### config.mk
export PLATFORM = asap7
export DESIGN_NAME = vector_seq_divider
export DESIGN_NICKNAME = d
export VERILOG_FILES = /design/src/rtl/vector_seq_divider.sv
export SDC_FILE = /design/constraint.sdc
export NUM_CORES = 1
export LEC_CHECK = 0
export CAP_MARGIN = 10
export CORE_UTILIZATION = 45
export CORNER = TC
export CTS_CLUSTER_SIZE = 40
export DETAILED_ROUTE_END_ITERATION = 8
export DONT_BUFFER_PORTS = 1
export PLACE_DENSITY = 0.74
export SLEW_MARGIN = 10
export SYNTH_ARGS = -nofsm -noshare
export SYNTH_HDL_FRONTEND = slang
export SYNTH_SLANG_ARGS = --single-unit
### constraint.sdc
# times in ps, capacitances in fF
create_clock -name clk -period 500 [get_ports clk]
set_input_delay 100 -clock clk [delete_from_list [all_inputs] [get_ports clk]]
set_output_delay 100 -clock clk [all_outputs]
set_load 1 [all_outputs]
### src/rtl/vector_seq_divider.sv
// Multi-lane sequential restoring divider: one quotient bit per lane per cycle, MSB first.
// Define VECTOR_SEQ_DIVIDER_SIGNED_EN for two's-complement operation; unsigned otherwise.
module vector_seq_divider #(
    parameter int WIDTH = 8,
    parameter int LANES = 8
) (
    input  logic                         clk,
    input  logic                         rst,
    input  logic                         in_valid,
    output logic                         in_ready,
    input  logic [LANES-1:0][WIDTH-1:0]  operand1,
    input  logic [LANES-1:0][WIDTH-1:0]  operand2,
    output logic                         out_valid,
    input  logic                         out_ready,
    output logic [LANES-1:0][WIDTH-1:0]  quotient,
    output logic [LANES-1:0][WIDTH-1:0]  remainder,
    output logic [LANES-1:0]             V,
    output logic [LANES-1:0]             N,
    output logic [LANES-1:0]             Z
);

    localparam int CNT_W = $clog2(WIDTH + 1);
    localparam logic [CNT_W-1:0] CNT_LAST = CNT_W'(WIDTH);
    localparam logic [CNT_W-1:0] CNT_ONE  = {{(CNT_W-1){1'b0}}, 1'b1};
    localparam logic [WIDTH-1:0] ALL_ONES = {WIDTH{1'b1}};
    localparam logic [WIDTH-1:0] ALL_ZERO = {WIDTH{1'b0}};
`ifdef VECTOR_SEQ_DIVIDER_SIGNED_EN
    localparam logic [WIDTH-1:0] ONE      = {{(WIDTH-1){1'b0}}, 1'b1};
    localparam logic [WIDTH-1:0] MOST_NEG = {1'b1, {(WIDTH-1){1'b0}}};
`endif

    typedef enum logic [1:0] {
        IDLE = 2'd0,
        RUN  = 2'd1,
        DONE = 2'd2
    } state_t;

    state_t                        state_q,  state_d;
    logic [CNT_W-1:0]              cnt_q,    cnt_d;
    logic [LANES-1:0][WIDTH-1:0]   op1_q,    op1_d;
    logic [LANES-1:0][WIDTH-1:0]   op2_q,    op2_d;
    logic [LANES-1:0][WIDTH-1:0]   acc_q,    acc_d;
    logic [LANES-1:0][WIDTH-1:0]   quo_q,    quo_d;
    logic [LANES-1:0][WIDTH-1:0]   q_res_q,  q_res_d;
    logic [LANES-1:0][WIDTH-1:0]   r_res_q,  r_res_d;
    logic [LANES-1:0]              v_q,      v_d;
    logic [LANES-1:0]              n_q,      n_d;
    logic [LANES-1:0]              z_q,      z_d;

`ifdef VECTOR_SEQ_DIVIDER_SIGNED_EN
    function automatic logic [WIDTH-1:0] negate(input logic [WIDTH-1:0] v);
        negate = ~v + ONE;
    endfunction

    // The most-negative value maps onto itself, which is its correct unsigned magnitude.
    function automatic logic [WIDTH-1:0] magnitude(input logic [WIDTH-1:0] v);
        magnitude = v[WIDTH-1] ? negate(v) : v;
    endfunction
`else
    function automatic logic [WIDTH-1:0] magnitude(input logic [WIDTH-1:0] v);
        magnitude = v;
    endfunction
`endif

    logic [WIDTH+1:0] trial_s;
    logic [WIDTH-1:0] dvs_s;
    logic [WIDTH-1:0] qv_s;
    logic [WIDTH-1:0] rv_s;
    logic             ovf_s;

    // Next-state, restoring-division step and result finalisation.
    always_comb begin
        state_d = state_q;
        cnt_d   = cnt_q;
        op1_d   = op1_q;
        op2_d   = op2_q;
        acc_d   = acc_q;
        quo_d   = quo_q;
        q_res_d = q_res_q;
        r_res_d = r_res_q;
        v_d     = v_q;
        n_d     = n_q;
        z_d     = z_q;
        trial_s = {(WIDTH+2){1'b0}};
        dvs_s   = ALL_ZERO;
        qv_s    = ALL_ZERO;
        rv_s    = ALL_ZERO;
        ovf_s   = 1'b0;

        case (state_q)
            IDLE: begin
                if (in_valid) begin
                    op1_d   = operand1;
                    op2_d   = operand2;
                    cnt_d   = {CNT_W{1'b0}};
                    for (int i = 0; i < LANES; i++) begin
                        acc_d[i] = ALL_ZERO;
                        quo_d[i] = magnitude(operand1[i]);
                    end
                    state_d = RUN;
                end else begin
                    state_d = IDLE;
                end
            end

            RUN: begin
                if (cnt_q != CNT_LAST) begin
                    // quo_q shifts dividend bits out at the top and quotient bits in at the bottom.
                    for (int i = 0; i < LANES; i++) begin
                        dvs_s   = magnitude(op2_q[i]);
                        trial_s = {1'b0, acc_q[i], quo_q[i][WIDTH-1]} - {2'b00, dvs_s};
                        if (!trial_s[WIDTH+1]) begin
                            acc_d[i] = trial_s[WIDTH-1:0];
                        end else begin
                            acc_d[i] = {acc_q[i][WIDTH-2:0], quo_q[i][WIDTH-1]};
                        end
                        quo_d[i] = {quo_q[i][WIDTH-2:0], ~trial_s[WIDTH+1]};
                    end
                    cnt_d = cnt_q + CNT_ONE;
                end else begin
                    for (int i = 0; i < LANES; i++) begin
`ifdef VECTOR_SEQ_DIVIDER_SIGNED_EN
                        qv_s  = (op1_q[i][WIDTH-1] ^ op2_q[i][WIDTH-1]) ? negate(quo_q[i]) : quo_q[i];
                        rv_s  = op1_q[i][WIDTH-1] ? negate(acc_q[i]) : acc_q[i];
                        ovf_s = (op1_q[i] == MOST_NEG) && (op2_q[i] == ALL_ONES);
`else
                        qv_s  = quo_q[i];
                        rv_s  = acc_q[i];
                        ovf_s = 1'b0;
`endif
                        if (op2_q[i] == ALL_ZERO) begin
                            qv_s   = ALL_ONES;
                            rv_s   = op1_q[i];
                            v_d[i] = 1'b1;
                        end else begin
                            v_d[i] = ovf_s;
                        end
                        q_res_d[i] = qv_s;
                        r_res_d[i] = rv_s;
                        n_d[i]     = qv_s[WIDTH-1];
                        z_d[i]     = (qv_s == ALL_ZERO);
                    end
                    state_d = DONE;
                end
            end

            DONE: begin
                if (out_ready) begin
                    state_d = IDLE;
                end else begin
                    state_d = DONE;
                end
            end

            default: begin
                state_d = IDLE;
            end
        endcase
    end

    // State, datapath and result registers with synchronous reset.
    always_ff @(posedge clk) begin
        if (rst) begin
            state_q <= IDLE;
            cnt_q   <= {CNT_W{1'b0}};
            op1_q   <= {(LANES*WIDTH){1'b0}};
            op2_q   <= {(LANES*WIDTH){1'b0}};
            acc_q   <= {(LANES*WIDTH){1'b0}};
            quo_q   <= {(LANES*WIDTH){1'b0}};
            q_res_q <= {(LANES*WIDTH){1'b0}};
            r_res_q <= {(LANES*WIDTH){1'b0}};
            v_q     <= {LANES{1'b0}};
            n_q     <= {LANES{1'b0}};
            z_q     <= {LANES{1'b0}};
        end else begin
            state_q <= state_d;
            cnt_q   <= cnt_d;
            op1_q   <= op1_d;
            op2_q   <= op2_d;
            acc_q   <= acc_d;
            quo_q   <= quo_d;
            q_res_q <= q_res_d;
            r_res_q <= r_res_d;
            v_q     <= v_d;
            n_q     <= n_d;
            z_q     <= z_d;
        end
    end

    assign in_ready  = (state_q == IDLE);
    assign out_valid = (state_q == DONE);
    assign quotient  = q_res_q;
    assign remainder = r_res_q;
    assign V         = v_q;
    assign N         = n_q;
    assign Z         = z_q;

endmodule
; Word level (Yosys, flattened, before mapping)
; Index checks and enable logic that the tools add are counted.
[totals]
register_bits = 414
latch_bits = 0
ramBits = 0
rom_bits = 0
in_bits = 132
output_inout_bits = 154
word_cells = 159
mem_count = 0
[op_classes]
n_addsub = 9
mul = 0
n_div = 0
order_cmp = 0
n_eq_ne = 6
n_shift = 0
muxes = 61
bitwise = 9
n_reduce_logical = 21
[ops]
columns = op, count
row1 = 8-bit 2-to-1 mux, 40
row2 = 64-bit 2-to-1 mux, 4
row3 = 64-bit one-hot mux with 2 select lines, 2
row4 = 8-bit zero test, 16
row5 = 9-bit by 8-bit subtractor with 10-bit output, 8
row6 = 1-bit 2-to-1 mux, 9
row7 = 1-bit NOT, 9
row8 = 4-bit 2-to-1 mux, 2
row9 = 4-bit one-hot mux with 2 select lines, 1
row10 = "2-bit != test, second input constant", 3
row11 = 2-bit one-hot mux with 3 select lines, 1
row12 = "4-bit by 1-bit adder with 4-bit output, second input constant", 1
row13 = 2-bit 2-to-1 mux, 2
row14 = "4-bit != test, second input constant", 1
row15 = 2-bit AND reduction, 2
row16 = 3-bit AND reduction, 1
row17 = "2-bit by 1-bit == test with 1-bit output, second input constant", 1
row18 = "2-bit == test, second input constant", 1
row19 = 2-bit zero test, 1
row20 = 2-bit nonzero test, 1

; Logic depth before layout (Yosys ltp)
; Gate-level depths: netlist of run 1.
[logic_depth]
depth_word = 5
mapped_depth = 9
ltp_nobuf = 9

; Worst setup path after synthesis of run 1
; Ideal clock, no wire load.
[synth_path]
kind = register to register
from = reg op2_q[32] in the netlist's numbering
to = reg acc_q[36] in the netlist's numbering
t_arrival_ps = 316.1
required_ps = 479.9
setup_slack_ps = 163.8
stages_incl_launch_ff = 10
period_less_slack_ps = 336.2
cell_sequence = DFFHQNx1 INVx1 AND2x2 FAx1 MAJx2 MAJx2 XNOR2x2 OA211x2 XNOR2x2 OA211x2
[synth_between]
elab_chain_cells = 4
[synth_lines]
columns = item, line_no
row1 = from (decl), 41  ; logic [LANES-1:0][WIDTH-1:0] op2_q, op2_d;
row2 = from (signal assigned), 167  ; op2_q <= {(LANES*WIDTH){1'b0}};
row3 = from (signal assigned), 179  ; op2_q <= op2_d;
row4 = 9-bit by 8-bit subtractor with 10-bit output, 111  ; trial_s = {1'b0, acc_q[i], quo_q[i][WIDTH-1]} - {2'b00, dvs_s};
row5 = 8-bit 2-to-1 mux, 112  ; if (!trial_s[WIDTH+1]) begin
row6 = 64-bit 2-to-1 mux, 107  ; if (cnt_q != CNT_LAST) begin
row7 = 64-bit one-hot mux with 2 select lines, 90  ; case (state_q)
row8 = to (signal assigned), 168  ; acc_q <= {(LANES*WIDTH){1'b0}};
row9 = to (decl), 42  ; logic [LANES-1:0][WIDTH-1:0] acc_q, acc_d;
; Every way passes these cells. The select of a mux whose other input is x is not followed.
; A chain may end at the register's enable or synchronous reset.

; Worst setup path in the final report of run 1
[layout_path]
from = reg state_q[1]
to = reg quo_q[10] in the netlist's numbering
[layout_between]
elab_chain_cells = 3
[layout_lines]
columns = item, line_no
row1 = from (decl), 38  ; state_t state_q, state_d;
row2 = from (signal assigned), 176  ; state_q <= state_d;
row3 = 2-bit by 1-bit == test with 1-bit output / 2-bit zero test (equally long branches), 90
row4 = 2-bit != test (no line) / 2-bit nonzero test (equally long branches), --
row5 = 3-bit AND reduction (no line), --
row6 = to (signal assigned), 169  ; quo_q <= {(LANES*WIDTH){1'b0}};
row7 = to (signal assigned), 181  ; quo_q <= quo_d;
row8 = to (decl), 43  ; logic [LANES-1:0][WIDTH-1:0] quo_q, quo_d;
; Parallel ways exist; a longest one is shown, timed or not.

==> impl_metrics.ini, run 1 <==
[run_status]
outcome = finished clean

[timing]
tightestPinTransition_ps = 301
maxSlewHeadroom_pct = 6.04
fin_crit_ps = 438
post-route-period-util_pct = 87.5
rsz0062_at_grt = false
finalHoldViolCount = 0
worst_clock_skew_ps = 12.5
finalSetupViolCount = 0
finalSetupTns_ps = 0
max_freq_mhz = 2290
final_max_slew_viol_count = 0

[clocking]
ctsResizeCount = 0
insertion_delay_ps = 97
cts_buffers = 22
path_clk_slew_ps = 26
holdBufCountCts = 0
htree_levels = 1
cts_tree = built
clock_sinks = 406
ctsLongestPathBuffers = 3
root_buffer = BUFx8
postCtsSetupBuffers = 0

[pwr]
peakVddDrop_uv = 3580
power_density_mw_per_mm2 = 7680
p_leak_nw = 258

[floorplan]
row_count = 96
fp.dieH_um = 28.2
coreArea_um2 = 677
start_util_pct = 45.6
ioPinCount = 286
die_x_um = 28.2
dieArea_um2 = 795

[global_route]
grt_max_degree = 213
grt_pass1_vias = 18696
gr-total-overflow = 0
grt_pass1_wl_mm = 11.0
grt_use_total_pct = 10.8

[setup_path]
rrSetupSlack_ps = 62
reg2reg_depth = 6
timing.rr.end = quo_q[10]
critPathMaxFanout = 61
cp_cell_sequence = NAND2x1, AO21x2, BUFx3, AO221x1, OA21x2, NOR2x1
cp_data_required_time_ps = 576
end_kind = flip-flop
cp_top_family = compound AO/OA/AOI/OAI gates
r2r-start = state_q[1]
slowest_stage = DFFHQNx1
worst-path-stages = 6
endpoint = quo_q[10]
critical_path_buf_inv_count = 1
cp.arrival_ps = 514
critPathKind = flip-flop to flip-flop
startpoint = state_q[1]
max_stage_delay_ps = 85
critPathLaunchType = flip-flop

[route]
ant_nets = 0
wl_m3_mm = 3.09
drtIter0Drc = 820
wl_m2_mm = 2.96
routed_wl_mm = 7.50
drtPass1Iterations = 4
wl_per_cell_um = 3.07
drc_errors = 0
vias_per_cell = 8.80
route.m4.wl_mm = 1.00
via_count = 21524

[finish]
synthToLayoutAreaGrowth_pct = 1.36
final_nets = 2334
antenna_cells = 0
design_area_um2 = 313
layout-drive-gt1-share_pct = 27.4

[logic_synthesis]
ys_ff_latch = 406
synth_nets = 2479
syn_inst = 2339
synthesis.area_um2 = 309
ys_seq_area_share_pct = 38.3
async_flop_share_pct = 0
avgSynthCellArea_um2 = 0.132
ys_warn_count = 1
synth_cell_types = 42
ys.flop_type = DFFHQNx1

[placed_design]
placement.io_buffers = 0
place_hpwl_mm = 5.48
post_dp_cell_area_um2 = 304
routabilityCongestion = 0.596

[min_path]
holdCritPathClass = input port to flip-flop

[flow_run]
max_cap_viol_count = 0
[where the power goes]
group | total [W] | internal, W | switching (W)
combinational | 0.000596 | 0.000304 | 0.000292
sequential | 0.00111 | 0.00104 | 0.0000744
clock | 0.000695 | 0.000360 | 0.000334
[layer usage]
metal	GRT usage, %	share of wire (%)
M2	27.2	39
M3	18.4	41
M4	3.99	13
M5	3.93	6.0
M6	0	0.027
M7	0	0
[synthesized netlist by cell type (9+ instances only)]
master    number  area (um^2)
AND2x2        46         4.02
AND3x1        40         3.50
AND4x1        38         3.88
AO21x1       130         11.4
AO221x1      116         16.9
AO22x1        17         2.23
AO32x1        50         5.83
AOI211x1      83         14.5
AOI21x1       17         1.98
BUFx2        182         13.3
DFFHQNx1     406          118
INVx1        316         13.8
MAJx2         28         3.67
NAND2x1      143         12.5
NOR2x1       135         11.8
OA211x2      234         27.3
OA21x2        81         8.27
OAI21x1       25         2.92
OAI22x1        9         1.31
OR2x2         56         4.90
OR3x1         47         4.11
XNOR2x2       65         10.4
XOR2x2        11         1.76
[layout by cell type (no fill, tap or decap), types with 47 or more instances in the layout]
cell	instances
DFFHQNx1	406
INVx1	315
OA211x2	234
NAND2x1	143
NOR2x1	135
AO21x1	129
AO221x1	116
AOI211x1	83
OA21x2	81
XNOR2x2	65
OR2x2	56
AO32x1	50
OR3x1	47
[registers in the layout (all words and copies together), names as in the netlist]
register / cells
remainder: 64
state_q: 2
V: 8
Z: 8
acc_q: 64
cnt_q: 4
op1_q: 64
N: 7
quotient: 57
quo_q: 64
op2_q: 64
[logic make-up after synthesis]
family	share of synthesized area, %
buffers and inverters	9.17
DFF	38.3
AOI/OAI and AO/OA	31.6
xor gates and xnor gates	4.06
adders and majority gates	1.72
and+or+nand+nor	15.1
[area by class of cell]
cell class | instances | area [um^2]
flip-flops and latches | 406 | 118
well taps | 241 | 7.03
clock inverters | 3 | 0.525
repair buffers | 22 | 2.27
clock buffers | 32 | 8.54
inverters | 321 | 14.1
multi-input cells | 1421 | 162
fillers | 3192 | 364
[per-stage QoR]
| step | hold WS [ps] | total power, W | util, % | instances | worst slack [ps] |
|---|---|---|---|---|---|
| final | 10.7 | 0.00241 | 46.2 | 2446 | 62.4 |
| after global routing | 10.2 | 0.00246 | 46.2 | 2446 | 68.2 |
| after CTS | 12.6 | 0.00240 | 46.2 | 2446 | 89.5 |
| after detailed placement | 57.8 | 0.00173 | 44.9 | 2411 | 89.0 |
| after global placement | 58.2 | 0.00173 | 44.9 | 2411 | 95.0 |
| after floorplan | 56.4 | 0.00170 | - | 2339 | 164 |
[worst min-delay path by stage]
stage	from	to	slack [ps]	cells after the start
4_1_cts	out_ready	state_q[1]	13	2
5_1_grt	out_ready	state_q[1]	10	2
3_5_place_dp	remainder[38]	remainder[38]	58	1
2_1_floorplan	remainder[0]	remainder[0]	56	1
3_3_place_gp	remainder[5]	remainder[5]	58	1
6_report	out_ready	state_q[1]	11	2
(Power assumes the default switching activity.)
==> run 2, diff against run 1 <==
Settings changed: PLACE_DENSITY 0.74 to 0.61.
==> run 2 against run 1 <==
Effect of this change: register-to-register slack improved by 27 ps; largest cell class unchanged; sequential cell count unchanged; combinational power rose by 1%; sequential share of layout area shrank 0.29 points; critical path type unchanged; clock power up 13%.
==> impl_metrics.ini, run 2 (synthesized netlist as in run 1, its figures left out) <==
[run_status]
outcome = finished clean

[finish]
synthToLayoutAreaGrowth_pct = 2.16
final_nets = 2338
mostFrequentLayoutCells = DFFHQNx1, INVx1, OA211x2
design_area_um2 = 316
final_common_cell = DFFHQNx1
layout-drive-gt1-share_pct = 27.7
nFillCells = 3301
antenna_cells = 0

[timing]
rsz0062_at_grt = false
finalSetupViolCount = 0
worst_clock_skew_ps = 10.8
max_freq_mhz = 2430
tightestPinTransition_ps = 270
post-route-period-util_pct = 82.2
finalSetupTns_ps = 0
maxSlewHeadroom_pct = 15.5
finalHoldViolCount = 0
fin_crit_ps = 411
final_max_slew_viol_count = 0

[floorplan]
ioPinCount = 286
dieArea_um2 = 795
row_count = 96
die_x_um = 28.2
coreArea_um2 = 677
fp.dieH_um = 28.2
start_util_pct = 45.6

[global_route]
grt_pass1_vias = 18219
m4_usage_pct = 3.94
grt_util_m2_pct = 29.2
grt_pass1_wl_mm = 11.1
busiest_layer = M2
gr-total-overflow = 0
grt_use_total_pct = 11.0
grtUsagem3_pct = 18.2
grt_max_degree = 213

[setup_path]
cp_data_required_time_ps = 577
critPathKind = flip-flop to flip-flop
cp.arrival_ps = 488
end_kind = flip-flop
critPathMaxFanout = 78
critPathLaunchType = flip-flop

[placed_design]
placement.io_buffers = 0
routabilityCongestion = 0.582
post_dp_cell_area_um2 = 304
place_hpwl_mm = 5.45

[clocking]
cts_buffers = 23
postCtsSetupBuffers = 0
path_clk_slew_ps = 19
clock_sinks = 406
root_buffer = BUFx8
holdBufCountCts = 0
ctsLongestPathBuffers = 3
htree_levels = 1
insertion_delay_ps = 96
cts_tree = built
ctsResizeCount = 0

[route]
wl_m2_mm = 3.32
via_count = 21324
drc_errors = 0
routed_wl_mm = 7.66
vias_per_cell = 8.69
drtIter0Drc = 734
wl_per_cell_um = 3.12
drtPass1Iterations = 4
route.m4.wl_um = 893
ant_nets = 0
wl_m3_mm = 3.08

[pwr]
p_int_w = 0.00177
clockPowerShare_pct = 31.4
pwr-share-comb_pct = 24.1
power_density_mw_per_mm2 = 7920
net-switching-power_w = 0.000733
p_leak_nw = 262
pwr-share-seq_pct = 44.5
peakVddDrop_uv = 3790
p_sw_share_pct = 29.3

[min_path]
holdCritPathClass = input port to flip-flop

[flow_run]
max_cap_viol_count = 0
run 2: cell count changes in the layout (fill, tap and decap cells not counted):
cell / before / now
CKINVDCx6p67: 1 / 0
BUFx2: 2 / 1
BUFx4f: 5 / 1
CKINVDCx16: 0 / 1
INVx5: 1 / 4
BUFx10: 0 / 2
BUFx6f: 6 / 7
BUFx24: 2 / 6
INVx3: 2 / 6
run 2: cell type report:
| cell class | instances | area [um^2] | area share, % |
|---|---|---|---|
| Clock buffer | 31 | 9.52 | 3.02 |
| Clock inverter | 10 | 1.21 | 0.384 |
| Inverter | 321 | 14.1 | 4.48 |
| Multi-Input combinational cell | 1421 | 162 | 51.4 |
| Sequential cell | 406 | 118 | 37.5 |
| Tap cell | 241 | 7.03 | 2.23 |
| Timing Repair Buffer | 25 | 3.06 | 0.970 |
run 2: layer usage:
layer / part of all wire, % / up-vias
M7: 0 / -
M6: 0 / 0
M5: 4.9 / 2
M4: 12 / 234
M3: 40 / 1285
M2: 43 / 11884
M1: - / 7919
run 2: power groups by stage:
| stage | registers [W] | clock network, W | logic (W) |
|---|---|---|---|
| after floorplan | 0.00112 | 0 | 0.000576 |
| after global placement | 0.00115 | 0 | 0.000590 |
| after detailed placement | 0.00115 | 0 | 0.000595 |
| after CTS | 0.00111 | 0.000792 | 0.000597 |
| after global routing | 0.00111 | 0.000817 | 0.000627 |
| final | 0.00111 | 0.000785 | 0.000602 |
run 2: worst paths after layout:
| path | from | to | slack [ps] | cells past startpoint |
|---|---|---|---|---|
| worst min-delay path | rst | remainder[7] | 10 | 1 |
| worst max-delay path | state_q[1] | acc_q[14] | 89 | 7 |
| worst min register to register | remainder[53] | remainder[53] | 58 | 1 |
| worst max register to register | state_q[1] | acc_q[14] | 89 | 7 |
run 2: through the flow:
step	utilization, %	worst slack (ps)	cells	hold WS [ps]	power (W)
6_report	46.6	89.2	2455	10.1	0.00250
5_1_grt	46.6	77.7	2455	8.94	0.00256
4_1_cts	46.5	113	2454	11.3	0.00250
3_5_place_dp	44.9	113	2413	57.9	0.00174
3_3_place_gp	44.9	119	2413	58.3	0.00174
2_1_floorplan	-	164	2339	56.4	0.00170
run 2: worst max-delay path, stage by stage, from the launching register on:
cell and delay [ps]:
DFFHQNx1 84, NAND2x1 57, AO21x2 33, BUFx6f 44, AND3x1 45, BUFx3 38, AO32x1 37, AO21x1 16
==> run 3, diff against run 2 <==
Settings changed: PLACE_DENSITY 0.61 to 0.63.
Clock period 500 ps to 370 ps, I/O delays scaled along.
==> run 3 against run 2 <==
Effect of this change: core utilization up 1.7 points; hold slack worse by 5.7 ps; sequential power up 35%; largest cell class unchanged; power up 34%; register-to-register slack worse by 67 ps; design area up 3.7%; combinational power up 44%; sequential cell count unchanged; sequential share of layout area down 1.4 points.
==> impl_metrics.ini, run 3 (synthesized netlist as in run 1, its figures left out) <==
[run_status]
outcome = finished clean

[finish]
antenna_cells = 0
mostFrequentLayoutCells = DFFHQNx1, INVx1, OA211x2
layout-drive-gt1-share_pct = 32.8
synthToLayoutAreaGrowth_pct = 5.99
nFillCells = 3424
design_area_um2 = 327
final_common_cell = DFFHQNx1
instances_no_fill = 2621
final_nets = 2504

[min_path]
hold_path_depth = 2
holdCritPathClass = input port to flip-flop
min_to = op2_q[45]
hp-start = operand2[45]

[route]
ant_nets = 0
route.m4.wl_mm = 1.02
wl_m3_mm = 3.40
via_count = 22626
wl_per_cell_um = 3.09
routed_wl_mm = 8.10
drc_errors = 0
vias_per_cell = 8.63
drtPass1Iterations = 6
drtIter0Drc = 866
top_layer_used = M5
wl_m2_mm = 3.39

[global_route]
grt_pass1_wl_mm = 11.7
grt_use_total_pct = 11.7
grt_pass1_vias = 19384
gr-total-overflow = 0
grt_max_degree = 81

[setup_path]
r2r-start = op2_q[40]
max_stage_delay_ps = 65
critPathMaxFanout = 4
startpoint = op2_q[40]
critPathKind = flip-flop to flip-flop
cp_data_required_time_ps = 454
end_kind = flip-flop
critPathLaunchType = flip-flop
cp.arrival_ps = 432
timing.rr.end = acc_q[44]
reg2reg_depth = 9
cp_cell_sequence = INVx1, AND2x2, FAx1, MAJx2, MAJx2, XNOR2x2, OA211x2, XNOR2x2, OA211x2
slowest_stage = DFFHQNx1
rrSetupSlack_ps = 22

[clocking]
holdBufCountCts = 138
cts_tree = built
insertion_delay_ps = 99
htree_levels = 1
path_clk_slew_ps = 20
clock_sinks = 406
ctsLongestPathBuffers = 3
postCtsSetupBuffers = 0
cts_buffers = 23
root_buffer = BUFx8

[placed_design]
post_dp_cell_area_um2 = 307
routabilityCongestion = 0.597
place_hpwl_mm = 5.66
place_inst = 2442
placement.io_buffers = 0
pre_cts_slack_ps = 24.3

[timing]
rsz0062_at_grt = false
whs_ps = 4.36
tightestPinTransition_ps = 175
finalSetupViolCount = 0
final_max_slew_viol_count = 0
worst_clock_skew_ps = 12.5
finalSetupTns_ps = 0
maxSlewHeadroom_pct = 45.4
max_freq_mhz = 2880
fin_ws_ps = 22.2
finalHoldViolCount = 0
fin_crit_ps = 348
post-route-period-util_pct = 94.0

[floorplan]
dieArea_um2 = 795
start_util_pct = 45.6
fp.dieH_um = 28.2
die_x_um = 28.2
row_count = 96
coreArea_um2 = 677
ioPinCount = 286

[pwr]
peakVddDrop_uv = 5230
p_leak_nw = 275
power_density_mw_per_mm2 = 10200

[flow_run]
max_cap_viol_count = 0
## run 3: cell types whose count changed in the layout (fill, tap and decap cells not counted), moves of 2 or more
cell,delta
BUFx8,+2
BUFx6f,+7
BUFx10,+4
BUFx24,-5
BUFx2,+135
BUFx3,+22
## run 3: per-stage QoR
stage | utilization (%) | power [W]
after floorplan | - | 0.00230
after global placement | 45.4 | 0.00235
after detailed placement | 45.4 | 0.00236
after CTS | 48.3 | 0.00336
after global routing | 48.3 | 0.00343
final | 48.3 | 0.00335
## run 3: worst max-delay path, delay by kind of cell (launching register included)
kind / cells / cell delay (ps)
adders and majority gates: 3 / 90
DFF: 1 / 65
xor gates and xnor gates: 2 / 64
AOI/OAI and AO/OA: 2 / 61
and+or+nand+nor: 1 / 28
buffers and inverters: 1 / 23
## run 3: per-layer routing
| metal | track usage (%) | vias to the layer above |
|---|---|---|
| M7 | 0 | - |
| M6 | 0 | 0 |
| M5 | 2.67 | 0 |
| M4 | 3.30 | 249 |
| M3 | 20.4 | 1693 |
| M2 | 31.3 | 12432 |
| M1 | - | 8252 |
## run 3: worst max-delay path by stage
stage	end	slack, ps	cells past startpoint
final	acc_q[44]	22	9
after global routing	acc_q[52]	16	9
after CTS	acc_q[52]	24	9
after detailed placement	acc_q[52]	24	9
after global placement	acc_q[36]	26	9
after floorplan	acc_q[36]	34	9
## run 3: final cells by class
type / count / area, um^2 / share of cell area, %
clock buffer: 30 / 8.51 / 2.60
clock inverter: 11 / 1.27 / 0.387
inverter: 321 / 14.1 / 4.32
multi-input combinational: 1421 / 162 / 49.5
sequential: 406 / 118 / 36.2
tap: 241 / 7.03 / 2.15
timing repair buffer: 191 / 15.8 / 4.84
## run 3: power breakdown
group / switching (W) / internal, W / total, W
clock network: 0.000483 / 0.000503 / 0.000987
logic: 0.000431 / 0.000437 / 0.000868
registers: 0.0000955 / 0.00140 / 0.00150
